==> config.mk <==
export PLATFORM = ihp-sg13g2
export DESIGN_NAME = uart_receiver_flat
export DESIGN_NICKNAME = d
export VERILOG_FILES = /design/src/rtl/uart_pkg.sv /design/src/rtl/uart_receiver_if.sv /design/src/rtl/uart_sync_2ff.sv /design/src/rtl/uart_receiver.sv /design/src/flat_wrapper.sv
export SDC_FILE = /design/constraint.sdc
export NUM_CORES = 1
export LEC_CHECK = 0
export BUFFER_PORTS_ARGS = -buffer_cell sg13g2_buf_2
export CAP_MARGIN = 10
export CORE_MARGIN = 20
export CORE_UTILIZATION = 35
export DETAILED_ROUTE_END_ITERATION = 7
export PLACE_DENSITY_LB_ADDON = 0.1
export SLEW_MARGIN = 5
export SYNTH_ARGS = -nofsm -noshare
export SYNTH_HDL_FRONTEND = slang
export SYNTH_SLANG_ARGS = --single-unit
==> constraint.sdc <==
create_clock -name CLOCK -period 3.4 [get_ports CLOCK]
set_input_delay 0.17 -clock CLOCK [delete_from_list [all_inputs] [get_ports CLOCK]]
set_output_delay 0.17 -clock CLOCK [all_outputs]
set_load 0.05 [all_outputs]
==> src/rtl/uart_pkg.sv <==
// Shared UART definitions: FSM state encodings and default bit timing,
// common to the receiver and the board's transmitter.
package uart_pkg;

    localparam int CLKS_PER_BIT_DEFAULT = 434;

    localparam logic [2:0] IDLE       = 3'd0;
    localparam logic [2:0] START      = 3'd1;
    localparam logic [2:0] DATA       = 3'd2;
    localparam logic [2:0] STOP       = 3'd3;
    localparam logic [2:0] CLEANUP    = 3'd4;
    localparam logic [2:0] BREAK_WAIT = 3'd5;

endpackage

==> src/rtl/uart_receiver_if.sv <==
// Receive-side UART bundle: serial line in, byte and status pulses out.
// The slave modport is the receiver, the master is the line driver / consumer.
interface uart_receiver_if;

    logic       rx_serial;
    logic [7:0] rx_byte;
    logic       rx_data_valid;
    logic       rx_frame_err;
    logic       rx_busy;

    modport master (
        output rx_serial,
        input  rx_byte,
        input  rx_data_valid,
        input  rx_frame_err,
        input  rx_busy
    );

    modport slave (
        input  rx_serial,
        output rx_byte,
        output rx_data_valid,
        output rx_frame_err,
        output rx_busy
    );

endinterface

==> src/rtl/uart_sync_2ff.sv <==
// Two-flop synchronizer for a single asynchronous input; the reset value
// is chosen so the synced line matches the idle level of the source.
module uart_sync_2ff #(
    parameter logic RESET_VAL = 1'b1
) (
    input  logic CLOCK,
    input  logic RESET,
    input  logic d,
    output logic q
);

    logic meta;

    always_ff @(posedge CLOCK or posedge RESET) begin
        if (RESET) begin
            meta <= RESET_VAL;
            q    <= RESET_VAL;
        end else begin
            meta <= d;
            q    <= meta;
        end
    end

endmodule

==> src/rtl/uart_receiver.sv <==
// 8N1 UART receiver: oversamples the synchronized line, samples each bit
// mid-period (LSB first) and reports good bytes or framing errors as pulses.
module uart_receiver
    import uart_pkg::*;
#(
    parameter int CLKS_PER_BIT = CLKS_PER_BIT_DEFAULT
) (
    input  logic            CLOCK,
    input  logic            RESET,
    uart_receiver_if.slave  rx
);

    localparam int HALF_BIT = (CLKS_PER_BIT - 1) / 2;
    localparam int CNT_W    = $clog2(CLKS_PER_BIT);

    localparam logic [CNT_W-1:0] CNT_HALF = CNT_W'(HALF_BIT);
    localparam logic [CNT_W-1:0] CNT_LAST = CNT_W'(CLKS_PER_BIT - 1);

    logic             rx_s;
    logic [2:0]       state;
    logic [CNT_W-1:0] cnt;
    logic [2:0]       bit_idx;
    logic [7:0]       shift_reg;
    logic [7:0]       rx_byte_r;
    logic             data_valid_r;
    logic             frame_err_r;
    logic             busy_r;

    uart_sync_2ff #(.RESET_VAL(1'b1)) u_sync (
        .CLOCK (CLOCK),
        .RESET (RESET),
        .d     (rx.rx_serial),
        .q     (rx_s)
    );

    // busy is registered alongside each state change so it tracks "not IDLE"
    // without a combinational decode on the output.
    always_ff @(posedge CLOCK or posedge RESET) begin
        if (RESET) begin
            state        <= IDLE;
            cnt          <= '0;
            bit_idx      <= '0;
            shift_reg    <= '0;
            rx_byte_r    <= 8'h00;
            data_valid_r <= 1'b0;
            frame_err_r  <= 1'b0;
            busy_r       <= 1'b0;
        end else begin
            data_valid_r <= 1'b0;
            frame_err_r  <= 1'b0;
            case (state)
                IDLE: begin
                    busy_r <= 1'b0;
                    cnt    <= '0;
                    if (!rx_s) begin
                        state  <= START;
                        busy_r <= 1'b1;
                    end
                end
                START: begin
                    if (cnt == CNT_HALF) begin
                        cnt <= '0;
                        if (!rx_s) begin
                            state   <= DATA;
                            bit_idx <= '0;
                        end else begin
                            state  <= IDLE;
                            busy_r <= 1'b0;
                        end
                    end else begin
                        cnt <= cnt + 1'b1;
                    end
                end
                DATA: begin
                    if (cnt == CNT_LAST) begin
                        cnt                <= '0;
                        shift_reg[bit_idx] <= rx_s;
                        if (bit_idx == 3'd7) begin
                            state <= STOP;
                        end else begin
                            bit_idx <= bit_idx + 1'b1;
                        end
                    end else begin
                        cnt <= cnt + 1'b1;
                    end
                end
                STOP: begin
                    if (cnt == CNT_LAST) begin
                        cnt <= '0;
                        if (rx_s) begin
                            rx_byte_r    <= shift_reg;
                            data_valid_r <= 1'b1;
                            state        <= CLEANUP;
                        end else begin
                            frame_err_r <= 1'b1;
                            state       <= BREAK_WAIT;
                        end
                    end else begin
                        cnt <= cnt + 1'b1;
                    end
                end
                CLEANUP: begin
                    bit_idx <= '0;
                    cnt     <= '0;
                    state   <= IDLE;
                    busy_r  <= 1'b0;
                end
                BREAK_WAIT: begin
                    // A held-low line (break) must see a high before re-arming.
                    busy_r  <= 1'b1;
                    cnt     <= '0;
                    bit_idx <= '0;
                    if (rx_s) begin
                        state  <= IDLE;
                        busy_r <= 1'b0;
                    end
                end
                default: begin
                    state   <= IDLE;
                    cnt     <= '0;
                    bit_idx <= '0;
                    busy_r  <= 1'b0;
                end
            endcase
        end
    end

    assign rx.rx_byte       = rx_byte_r;
    assign rx.rx_data_valid = data_valid_r;
    assign rx.rx_frame_err  = frame_err_r;
    assign rx.rx_busy       = busy_r;

endmodule

==> src/flat_wrapper.sv <==
// flat-port wrapper written by rule: the top's interface ports become plain ports
module uart_receiver_flat import uart_pkg::*;
#(
    parameter int CLKS_PER_BIT = CLKS_PER_BIT_DEFAULT
)
  (CLOCK, RESET, rx_rx_serial, rx_rx_byte, rx_rx_data_valid, rx_rx_frame_err, rx_rx_busy);
  uart_receiver_if rx_i ();
  input  logic CLOCK;
  input  logic RESET;
  input wire logic [$bits(rx_i.rx_serial)-1:0] rx_rx_serial;
  output wire logic [$bits(rx_i.rx_byte)-1:0] rx_rx_byte;
  output wire logic [$bits(rx_i.rx_data_valid)-1:0] rx_rx_data_valid;
  output wire logic [$bits(rx_i.rx_frame_err)-1:0] rx_rx_frame_err;
  output wire logic [$bits(rx_i.rx_busy)-1:0] rx_rx_busy;
  assign rx_i.rx_serial = rx_rx_serial;
  assign rx_rx_byte = rx_i.rx_byte;
  assign rx_rx_data_valid = rx_i.rx_data_valid;
  assign rx_rx_frame_err = rx_i.rx_frame_err;
  assign rx_rx_busy = rx_i.rx_busy;
  uart_receiver #(.CLKS_PER_BIT(CLKS_PER_BIT)) u_core (.CLOCK(CLOCK), .RESET(RESET), .rx(rx_i));
endmodule
==> impl_metrics.csv, run 1 <==
group,metric,value,unit
status,outcome,"finished clean",
sta,fin_crit_sh,48.2,%
sta,max_slew_margin,82.9,%
drt,wl_per_cell,25.8,um
worst_setup_path,startpoint_type,"register",
cells_and_area,multiInputGateArea,0.00126,sq mm
logic_synthesis,ys.flop_type,"dfrbpq_1",
global_route,grt_max_degree,9,
placement,place_ws,1770,ps
sta,drv_slew,0,
drt,first_pass_iters,4,
cells_and_area,fin_util,39.8,%
logic_synthesis,yosys.area.top_type_share,56.7,%
global_route,grtUsagemetal3,6.65,%
cells_and_area,seq_area,0.00176,sq mm
worst_setup_path,rr_worst_depth,6,
floorplanning,n_tap_cell,0,
global_route,first_global_vias,1299,
sta,max_slew.worst_pin.slew,430,ps
floorplanning,ioPinCount,14,
worst_setup_path,crit_path_frequent_cell,"nand4_1",
sta,setup_viol,0,
clock_tree,clock-sinks,36,
sta,drv_fanout,0,
logic_synthesis,yosys_register_bits,36,
global_route,grt_use_metal2,10.1,%
sta,min_period,1640,ps
worst_setup_path,slowest_stage,"nand4_1",
pwr,p_leak,0.335,uW
logic_synthesis,ys_seq_area_share,56.7,%
floorplanning,core,0.00853,sq mm
drt,ant_nets,0,
worst_setup_path,path_cells,"nor2b_2, nand4_1, nor2_2, nand4_1, buf_1, mux2_1",
clock_tree,htree_levels,3,
sta,setup_tns,0,ps
floorplanning,die_h,134,um
flow_run,drv_cap,0,
drt,drt-metal2-wl,2680,um
logic_synthesis,yosys.area.top_type,"dfrbpq_1",
global_route,grt_antenna_before_repair,0,
cells_and_area,num_antenna_cells,0,
logic_synthesis,syn-cell-area,0.00311,sq mm
placement,port_buffers,13,
placement,place_hpwl,3590,um
cells_and_area,layout-drive-gt1-share,13.6,%
drt,drc,0,
sta,rsz0062_at_grt,"false",
global_route,grt_pass1_wl,7940,um
logic_synthesis,syn_avg_cell_area,19.3,sq um
global_route,grt_use_total,4.07,%
cells_and_area,syn_to_final_growth,9.16,%
logic_synthesis,syn_inst,161,
logic_synthesis,yosys_warnings,1,
logic_synthesis,synth_nets,164,
clock_tree,clkLatencyLatePin,220,ps
sta,setup_ws,1760,ps
logic_synthesis,ys_types,26,
drt,drt_iter0_drc,72,
drt,vias,1239,
pwr,ir_drop,1000,uV
drt,routed-wl-metal3,2180,um
worst_setup_path,endpoint_kind,"register",
clock_tree,clock_tree.root_cell,"buf_4",
clock_tree,clockBufferDepth,2,
worst_setup_path,crit_required,3510,ps
drt,viasPerCell,6.49,
worst_setup_path,critPathMaxStageDelay,300,ps
hold_path,whs_path_depth,2,
global_route,gr-total-overflow,0,
clock_tree,cts-buffers-inserted,9,
floorplanning,dieArea,0.0180,sq mm
clock_tree,cts_tree,"built",
floorplanning,rows,24,
cells_and_area,nets,192,
clock_tree,cts_hold_buffers,0,
worst_setup_path,critical_path_class,"reg2reg",
cells_and_area,largest_register_ffs,9,
worst_setup_path,crit_arrival,1750,ps
cells_and_area,nFillCells,538,
clock_tree,cts_resized,0,
hold_path,worst_hold_path_type,"in2reg",
global_route,gr-usage-metal4,0,%
logic_synthesis,synth_most_common_cell,"dfrbpq_1",
pwr,power_density,267,mW/mm^2
sta,fmax,610,MHz
logic_synthesis,synth_commonest_cells,"36 x dfrbpq_1, 18 x mux2_1, 12 x nand2_1, 12 x nor2_1, 10 x inv_1",
placement,gp_congestion,0.456,
logic_synthesis,netlist_top_cells_area,"dfrbpq_1 57%, mux2_1 11%, nand2_1 2.8%, nor2_1 2.8%, nand4_1 2.5%",
sta,finalClockSkew,2.78,ps
floorplanning,start_util,36.4,%
global_route,busiest_layer,"Metal2",
clock_tree,clk_pin_slew,40,ps
drt,wl_metal4,76,um
floorplanning,die-width,134,um
clock_tree,post_cts.repair.setup_buffers,0,
drt,wirelength,4930,um
sta,finalHoldViolCount,0,
pwr,fin_total_pwr,908,uW
worst_setup_path,path_max_fanout,7,
## worst max-delay path, delay by kind of cell, from the launching register on
| kind | cells | cell delay [ps] |
|---|---|---|
| AND/OR/NAND/NOR | 4 | 890 |
| multiplexers | 1 | 160 |
| flip-flops | 1 | 250 |
| buffers and inverters | 1 | 220 |
## cells in the final DEF (no fill, tap or decap)
| master | n |
|---|---|
| and3_1 | 3 |
| dfrbpq_1 | 36 |
| buf_2 | 13 |
| nor2b_2 | 2 |
| nand2b_1 | 5 |
| nand3_1 | 8 |
| or2_1 | 1 |
| nor4_1 | 3 |
| a22oi_1 | 2 |
| nand2_1 | 12 |
| nor4_2 | 1 |
| inv_1 | 14 |
| xnor2_1 | 4 |
| o21ai_1 | 8 |
| and4_1 | 1 |
| a21o_1 | 3 |
| and2_1 | 3 |
| nor3_1 | 6 |
| xor2_1 | 5 |
| mux2_1 | 18 |
| nor2b_1 | 4 |
| buf_4 | 9 |
| nand4_1 | 7 |
| buf_1 | 7 |
| nor2_1 | 12 |
| nor2_2 | 1 |
| a21oi_1 | 3 |
## final cells by class
type	count	share of cell area, %
flip-flops and latches	36	52.0
multi-input cells	112	37.0
repair buffers	20	4.97
clock buffers	9	3.85
inverters	10	1.60
clock inverters	4	0.641
## power breakdown
group | switching, uW | internal, uW
clock | 97.1 | 100
sequential | 26.1 | 614
combinational | 35.7 | 34.1
## per-stage QoR
step	cells	area (sq um)	hold WS [ps]
floorplan	161	3110	184
global placement	178	3240	185
detailed placement	178	3240	184
CTS	191	3390	37.5
global route	191	3390	24.2
finish	191	3390	48.8
## worst paths after layout
check,startpoint,to,slack [ps]
max in group asynchronous,RESET,u_core.state[0]$_DFFE_PP0P_,2800
min reg2reg,u_core.u_sync.meta$_DFF_PP1_,u_core.u_sync.q$_DFF_PP1_,200
min,rx_rx_serial,u_core.u_sync.meta$_DFF_PP1_,50
min in group asynchronous,RESET,u_core.rx.rx_byte[6]$_DFFE_PP0P_,300
max,u_core.cnt[0]$_DFF_PP0_,u_core.rx.rx_byte[1]$_DFFE_PP0P_,1760
max reg2reg,u_core.cnt[0]$_DFF_PP0_,u_core.rx.rx_byte[1]$_DFFE_PP0P_,1760
## logic make-up (layout without fill, tap and decap cells)
kind of cell | after synthesis | after routing | synth area share, %
muxes | 18 | 18 | 10.5
xor gates and xnor gates | 9 | 9 | 4.20
AOI/OAI and AO/OA | 16 | 16 | 5.13
buffers and inverters | 13 | 43 | 2.92
and+or+nand+nor | 69 | 69 | 20.5
DFF | 36 | 36 | 56.7
## routing by layer
metal / part of all wire (%) / vias up
Metal1: - / 648
Metal2: 54 / 574
Metal3: 44 / 17
Metal4: 1.5 / 0
Metal5: 0 / -
Power figures use the tool's default switching activity.
==> run 2: changes to the inputs <==
==> constraint.sdc (replaced) <==
create_clock -name CLOCK -period 1.35 [get_ports CLOCK]
set_input_delay 0.0675 -clock CLOCK [delete_from_list [all_inputs] [get_ports CLOCK]]
set_output_delay 0.0675 -clock CLOCK [all_outputs]
set_load 0.05 [all_outputs]
==> run 2 against run 1 <==
  * Critical path depth increased by 1
  * Wire length is 2.4% higher
  * Clock-buffer cell count unchanged
  * Final cell count grew 8.9%
  * Via count grew 1.9%
  * Clock skew increased by 5.4 ps
  * Register-to-register slack worse by 1700 ps
  * Worst setup slack worse by 1700 ps
  * Worst hold slack better by 140 ps
  * Sequential share of layout area fell by 2.0 points
  * Flip-flop and latch count unchanged
  * Largest power group unchanged
==> impl_metrics.csv, run 2 (synthesis gave the netlist of run 1 again) <==
group,metric,value,unit
pwr,ir_drop,6720,uV
drt,drt-metal2-wl,2970,um
sta,setup_tns,0,ps
cells_and_area,num_antenna_cells,0,
pwr,swShare,17.8,%
drt,wl_metal4,44,um
clock_tree,clk_pin_slew,40,ps
floorplanning,core,0.00853,sq mm
sta,drv_fanout,0,
sta,rsz0062_at_grt,"false",
status,outcome,"finished clean",
worst_setup_path,critical_path_class,"reg2reg",
cells_and_area,nets,209,
cells_and_area,final_common_cell,"dfrbpq_1",
clock_tree,clkLatencyLatePin,230,ps
drt,drt_iter0_drc,57,
clock_tree,clockBufferDepth,2,
worst_setup_path,path_max_fanout,6,
worst_setup_path,rr_worst_depth,7,
drt,wirelength,5050,um
cells_and_area,layout-drive-gt1-share,13.9,%
sta,fmax,802,MHz
cells_and_area,most-common-layout-cells,"36 x dfrbpq_1, 20 x buf_1, 18 x mux2_1, 16 x buf_2, 14 x inv_1",
floorplanning,die_h,134,um
drt,wl_per_cell,24.3,um
placement,place_ws,86.5,ps
sta,finalClockSkew,8.16,ps
global_route,grt_use_total,4.17,%
clock_tree,clock_tree.root_cell,"buf_4",
global_route,grt_antenna_before_repair,0,
drt,vias,1263,
floorplanning,rows,24,
clock_tree,clock-sinks,36,
cells_and_area,largest_register_ffs,9,
drt,routed-wl-metal3,2020,um
pwr,p_leak,0.326,uW
sta,drv_slew,0,
pwr,pwr-share-seq,69.1,%
global_route,grt_pass1_wl,8040,um
worst_setup_path,reg2reg_from,"u_core.cnt[4]$_DFF_PP0_",
placement,place_hpwl,3820,um
sta,finalHoldViolCount,0,
placement,port_buffers,13,
sta,min_period,1250,ps
flow_run,drv_cap,0,
pwr,intPower,1900,uW
clock_tree,htree_levels,3,
hold_path,worst_hold_path_type,"in2async",
drt,viasPerCell,6.07,
worst_setup_path,crit_required,1460,ps
global_route,first_global_vias,1302,
clock_tree,cts_resized,0,
worst_setup_path,crit_arrival,1350,ps
worst_setup_path,startpoint_type,"register",
floorplanning,dieArea,0.0180,sq mm
cells_and_area,syn_to_final_growth,13.6,%
sta,max_slew.worst_pin.slew,239,ps
drt,drc,0,
floorplanning,n_tap_cell,0,
sta,fin_crit_sh,92.4,%
worst_setup_path,regToRegSetupSlack,100,ps
global_route,gr-total-overflow,0,
global_route,grt_max_degree,9,
drt,ant_nets,0,
sta,max_slew_margin,90.5,%
worst_setup_path,endpoint_kind,"register",
floorplanning,ioPinCount,14,
worst_setup_path,critPathLaunch,"u_core.cnt[4]$_DFF_PP0_",
sta,setup_ws,103,ps
floorplanning,die-width,134,um
floorplanning,start_util,36.4,%
pwr,p_switching,410,uW
pwr,p_comb_share,9.1,%
placement,post-place-cells,193,
placement,gp_congestion,0.456,
clock_tree,cts_tree,"built",
clock_tree,cts-buffers-inserted,9,
cells_and_area,final_cells,208,
worst_setup_path,rr_endpoint,"u_core.rx.rx_byte[7]$_DFFE_PP0P_",
sta,setup_viol,0,
pwr,clkPwrFrac,21.8,%
drt,first_pass_iters,4,
pwr,power_density,653,mW/mm^2
[run 2: changes by cell type in the layout (fill, tap and decap cells not counted)]
cell           before  now
buf_2              13   16
dlygate4sd3_1       0    1
buf_1               7   20
[run 2: worst max-delay path by stage]
stage	to	slack (ps)
6_report	u_core.rx.rx_byte[7]$_DFFE_PP0P_	100
5_1_grt	u_core.rx.rx_byte[7]$_DFFE_PP0P_	7
4_1_cts	u_core.state[0]$_DFFE_PP0P_	70
3_5_place_dp	u_core.state[0]$_DFFE_PP0P_	90
3_3_place_gp	u_core.state[0]$_DFFE_PP0P_	100
2_1_floorplan	u_core.shift_reg[4]$_DFFE_PP0P_	130
[run 2: layout make-up]
cell class / count / area (sq um)
inverters: 10 / 54.4
repair buffers: 37 / 307
fillers: 538 / 5000
flip-flops and latches: 36 / 1760
clock buffers: 9 / 131
clock inverters: 4 / 21.8
multi-input cells: 112 / 1260
[run 2: routing by layer]
layer | GRT usage (%) | up-vias | part of all wire, %
Metal1 | - | 679 | -
Metal2 | 11.2 | 573 | 59
Metal3 | 6.11 | 9 | 40
Metal4 | 0 | 2 | 0.87
Metal5 | 0 | - | 0.24
[run 2: critical path, stage by stage, from the launching register on]
cell and delay (ps):
dfrbpq_1 210, nor2b_2 120, nand4_1 150, buf_2 130, nor2_2 60, nand4_1 150, buf_2 160, mux2_1 140
[run 2: power by group through the flow]
stage / Combinational [uW] / Clock (uW) / Sequential, uW
floorplan: 124 / 0 / 1630
global placement: 204 / 0 / 1610
detailed placement: 207 / 0 / 1610
CTS: 212 / 523 / 1600
global route: 232 / 565 / 1600
finish: 210 / 502 / 1600
[run 2: what timing repair did]
item | in CTS | in global routing
hold endpoints to repair | 1 | 0
setup buffers | 0 | 1
setup endpoints to repair | 0 | 11
hold buffers | 1 | 0
[run 2: stage by stage]
stage	area, sq um	hold WS, ps	total power, uW	utilization, %
6_report	3530	192	2310	41.4
5_1_grt	3530	204	2400	41.4
4_1_cts	3520	198	2330	41.3
3_5_place_dp	3350	179	1820	39.3
3_3_place_gp	3350	177	1810	39.3
2_1_floorplan	3110	118	1750	-
==> run 3: changes to the inputs <==
==> constraint.sdc (replaced) <==
create_clock -name CLOCK -period 1.35 [get_ports CLOCK]
set_input_delay 0.405 -clock CLOCK [delete_from_list [all_inputs] [get_ports CLOCK]]
set_output_delay 0.405 -clock CLOCK [all_outputs]
set_load 0.05 [all_outputs]
==> run 3 against run 2 <==
  * Sequential share of layout area about the same
  * Final area hardly changed
  * First-iteration DRC count grew 12%
  * Power barely moved
  * Via count shrank 3.7%
  * Clock-buffer cell count unchanged
  * Maximum frequency up 0.80%
  * Global-route usage barely moved
  * Core utilization about the same
==> impl_metrics.csv, run 3 (synthesis gave the netlist of run 1 again) <==
group,metric,value,unit
placement,place_area,0.00338,sq mm
floorplanning,dieArea,0.0180,sq mm
cells_and_area,layout-drive-gt1-share,15.1,%
pwr,fin_total_pwr,2310,uW
cells_and_area,syn_to_final_growth,13.5,%
worst_setup_path,critical_path_depth,7,
hold_path,worst_hold_path_type,"reg2reg",
clock_tree,clock-sinks,36,
pwr,intPower,1890,uW
cells_and_area,final_common_cell,"dfrbpq_1",
worst_setup_path,endpoint_kind,"register",
sta,max_slew_margin,90.8,%
worst_setup_path,crit_required,1450,ps
worst_setup_path,regToRegSetupSlack,110,ps
flow_run,drv_cap,0,
worst_setup_path,path_buf_inv,2,
worst_setup_path,startpoint_type,"register",
global_route,first_global_vias,1308,
floorplanning,die-width,134,um
floorplanning,die_h,134,um
drt,ant_nets,0,
worst_setup_path,critical_path_class,"reg2reg",
floorplanning,core,0.00853,sq mm
worst_setup_path,path_cells,"nor2b_2, nand4_1, buf_2, nor2_2, nand4_1, buf_2, mux2_1",
global_route,grt_antenna_before_repair,0,
clock_tree,cts-buffers-inserted,9,
sta,max_slew.worst_pin.slew,230,ps
placement,place_hpwl,3730,um
pwr,swShare,17.9,%
cells_and_area,most-common-layout-cells,"36 x dfrbpq_1, 18 x mux2_1, 16 x buf_1, 15 x buf_2, 14 x inv_1",
floorplanning,n_tap_cell,0,
floorplanning,start_util,36.4,%
floorplanning,ioPinCount,14,
clock_tree,post_cts.repair.setup_buffers,0,
clock_tree,clkLatencyLatePin,230,ps
global_route,grt_use_total,4.15,%
cells_and_area,final_cells,205,
placement,post-place-cells,192,
drt,wirelength,5030,um
sta,finalHoldViolCount,0,
worst_setup_path,critPathLaunch,"u_core.cnt[4]$_DFF_PP0_",
cells_and_area,final_area,0.00353,sq mm
cells_and_area,largest_register_ffs,9,
drt,vias,1216,
sta,rsz0062_at_grt,"false",
floorplanning,rows,24,
clock_tree,htree_levels,3,
drt,drt_iter0_drc,64,
clock_tree,clock_tree.root_cell,"buf_4",
pwr,p_comb_share,8.5,%
global_route,gr-total-overflow,0,
clock_tree,clk_pin_slew,40,ps
status,outcome,"finished clean",
global_route,grt_max_degree,9,
clock_tree,cts_tree,"built",
clock_tree,clockBufferDepth,2,
pwr,p_switching,412,uW
worst_setup_path,reg2reg_from,"u_core.cnt[4]$_DFF_PP0_",
worst_setup_path,path_max_fanout,6,
pwr,power_density,654,mW/mm^2
worst_setup_path,rr_endpoint,"u_core.rx.rx_byte[7]$_DFFE_PP0P_",
worst_setup_path,slowest_stage,"dfrbpq_1",
global_route,grt_pass1_wl,7970,um
drt,wl_per_cell,24.6,um
sta,fmax,808,MHz
pwr,ir_drop,4680,uV
sta,drv_slew,0,
cells_and_area,nFillCells,531,
clock_tree,cts_hold_buffers,0,
placement,port_buffers,13,
sta,drv_fanout,0,
sta,finalClockSkew,6.99,ps
worst_setup_path,crit_arrival,1340,ps
worst_setup_path,rr_worst_depth,7,
worst_setup_path,cp_top_family,"simple AND/OR/NAND/NOR gates",
worst_setup_path,critPathCapture,"u_core.rx.rx_byte[7]$_DFFE_PP0P_",
pwr,p_leak,0.326,uW
sta,setup_tns,0,ps
drt,drc,0,
cells_and_area,num_antenna_cells,0,
sta,setup_viol,0,
drt,viasPerCell,5.93,
sta,min_period,1240,ps
sta,fin_crit_sh,91.7,%
worst_setup_path,critPathMaxStageDelay,210,ps
drt,first_pass_iters,4,
clock_tree,cts_resized,0,
placement,gp_congestion,0.459,
cells_and_area,nets,206,
pwr,clkPwrFrac,21.9,%
pwr,pwr-share-seq,69.6,%
[run 3: stage by stage]
stage,hold slack (ps),util (%),worst slack [ps]
4_1_cts,197,41.3,88.2
3_5_place_dp,186,39.6,122
6_report,195,41.4,113
2_1_floorplan,184,-,112
5_1_grt,198,41.4,9.84
3_3_place_gp,185,39.6,134
[run 3: worst min-delay path by stage]
stage / start / endpoint / slack (ps) / depth (start not counted)
3_5_place_dp: u_core.u_sync.meta$_DFF_PP1_ / u_core.u_sync.q$_DFF_PP1_ / 190 / 0
6_report: u_core.u_sync.meta$_DFF_PP1_ / u_core.u_sync.q$_DFF_PP1_ / 200 / 0
3_3_place_gp: u_core.u_sync.meta$_DFF_PP1_ / u_core.u_sync.q$_DFF_PP1_ / 180 / 0
2_1_floorplan: u_core.u_sync.meta$_DFF_PP1_ / u_core.u_sync.q$_DFF_PP1_ / 180 / 0
4_1_cts: u_core.u_sync.meta$_DFF_PP1_ / u_core.u_sync.q$_DFF_PP1_ / 200 / 0
5_1_grt: u_core.u_sync.meta$_DFF_PP1_ / u_core.u_sync.q$_DFF_PP1_ / 200 / 0
[run 3: area by class of cell]
class | count | area [sq um] | share of cell area (%)
clock buffer | 9 | 131 | 3.70
clock inverter | 4 | 21.8 | 0.617
inverter | 10 | 54.4 | 1.54
multi-input combinational | 112 | 1260 | 35.6
sequential | 36 | 1760 | 49.9
timing repair buffer | 34 | 305 | 8.63
[run 3: power groups by stage]
stage	logic [uW]	clock network, uW	registers (uW)
final	197	506	1600
after global routing	218	564	1610
after CTS	198	523	1610
after detailed placement	197	0	1620
after global placement	195	0	1620
after floorplan	124	0	1630
[run 3: per-layer routing]
layer	part of all wire (%)	wire length, um	vias to the layer above	track usage [%]
Metal1	-	-	672	-
Metal2	58	2940	542	11.0
Metal3	41	2090	2	6.17
Metal4	0.16	8	0	0
Metal5	0	0	-	0
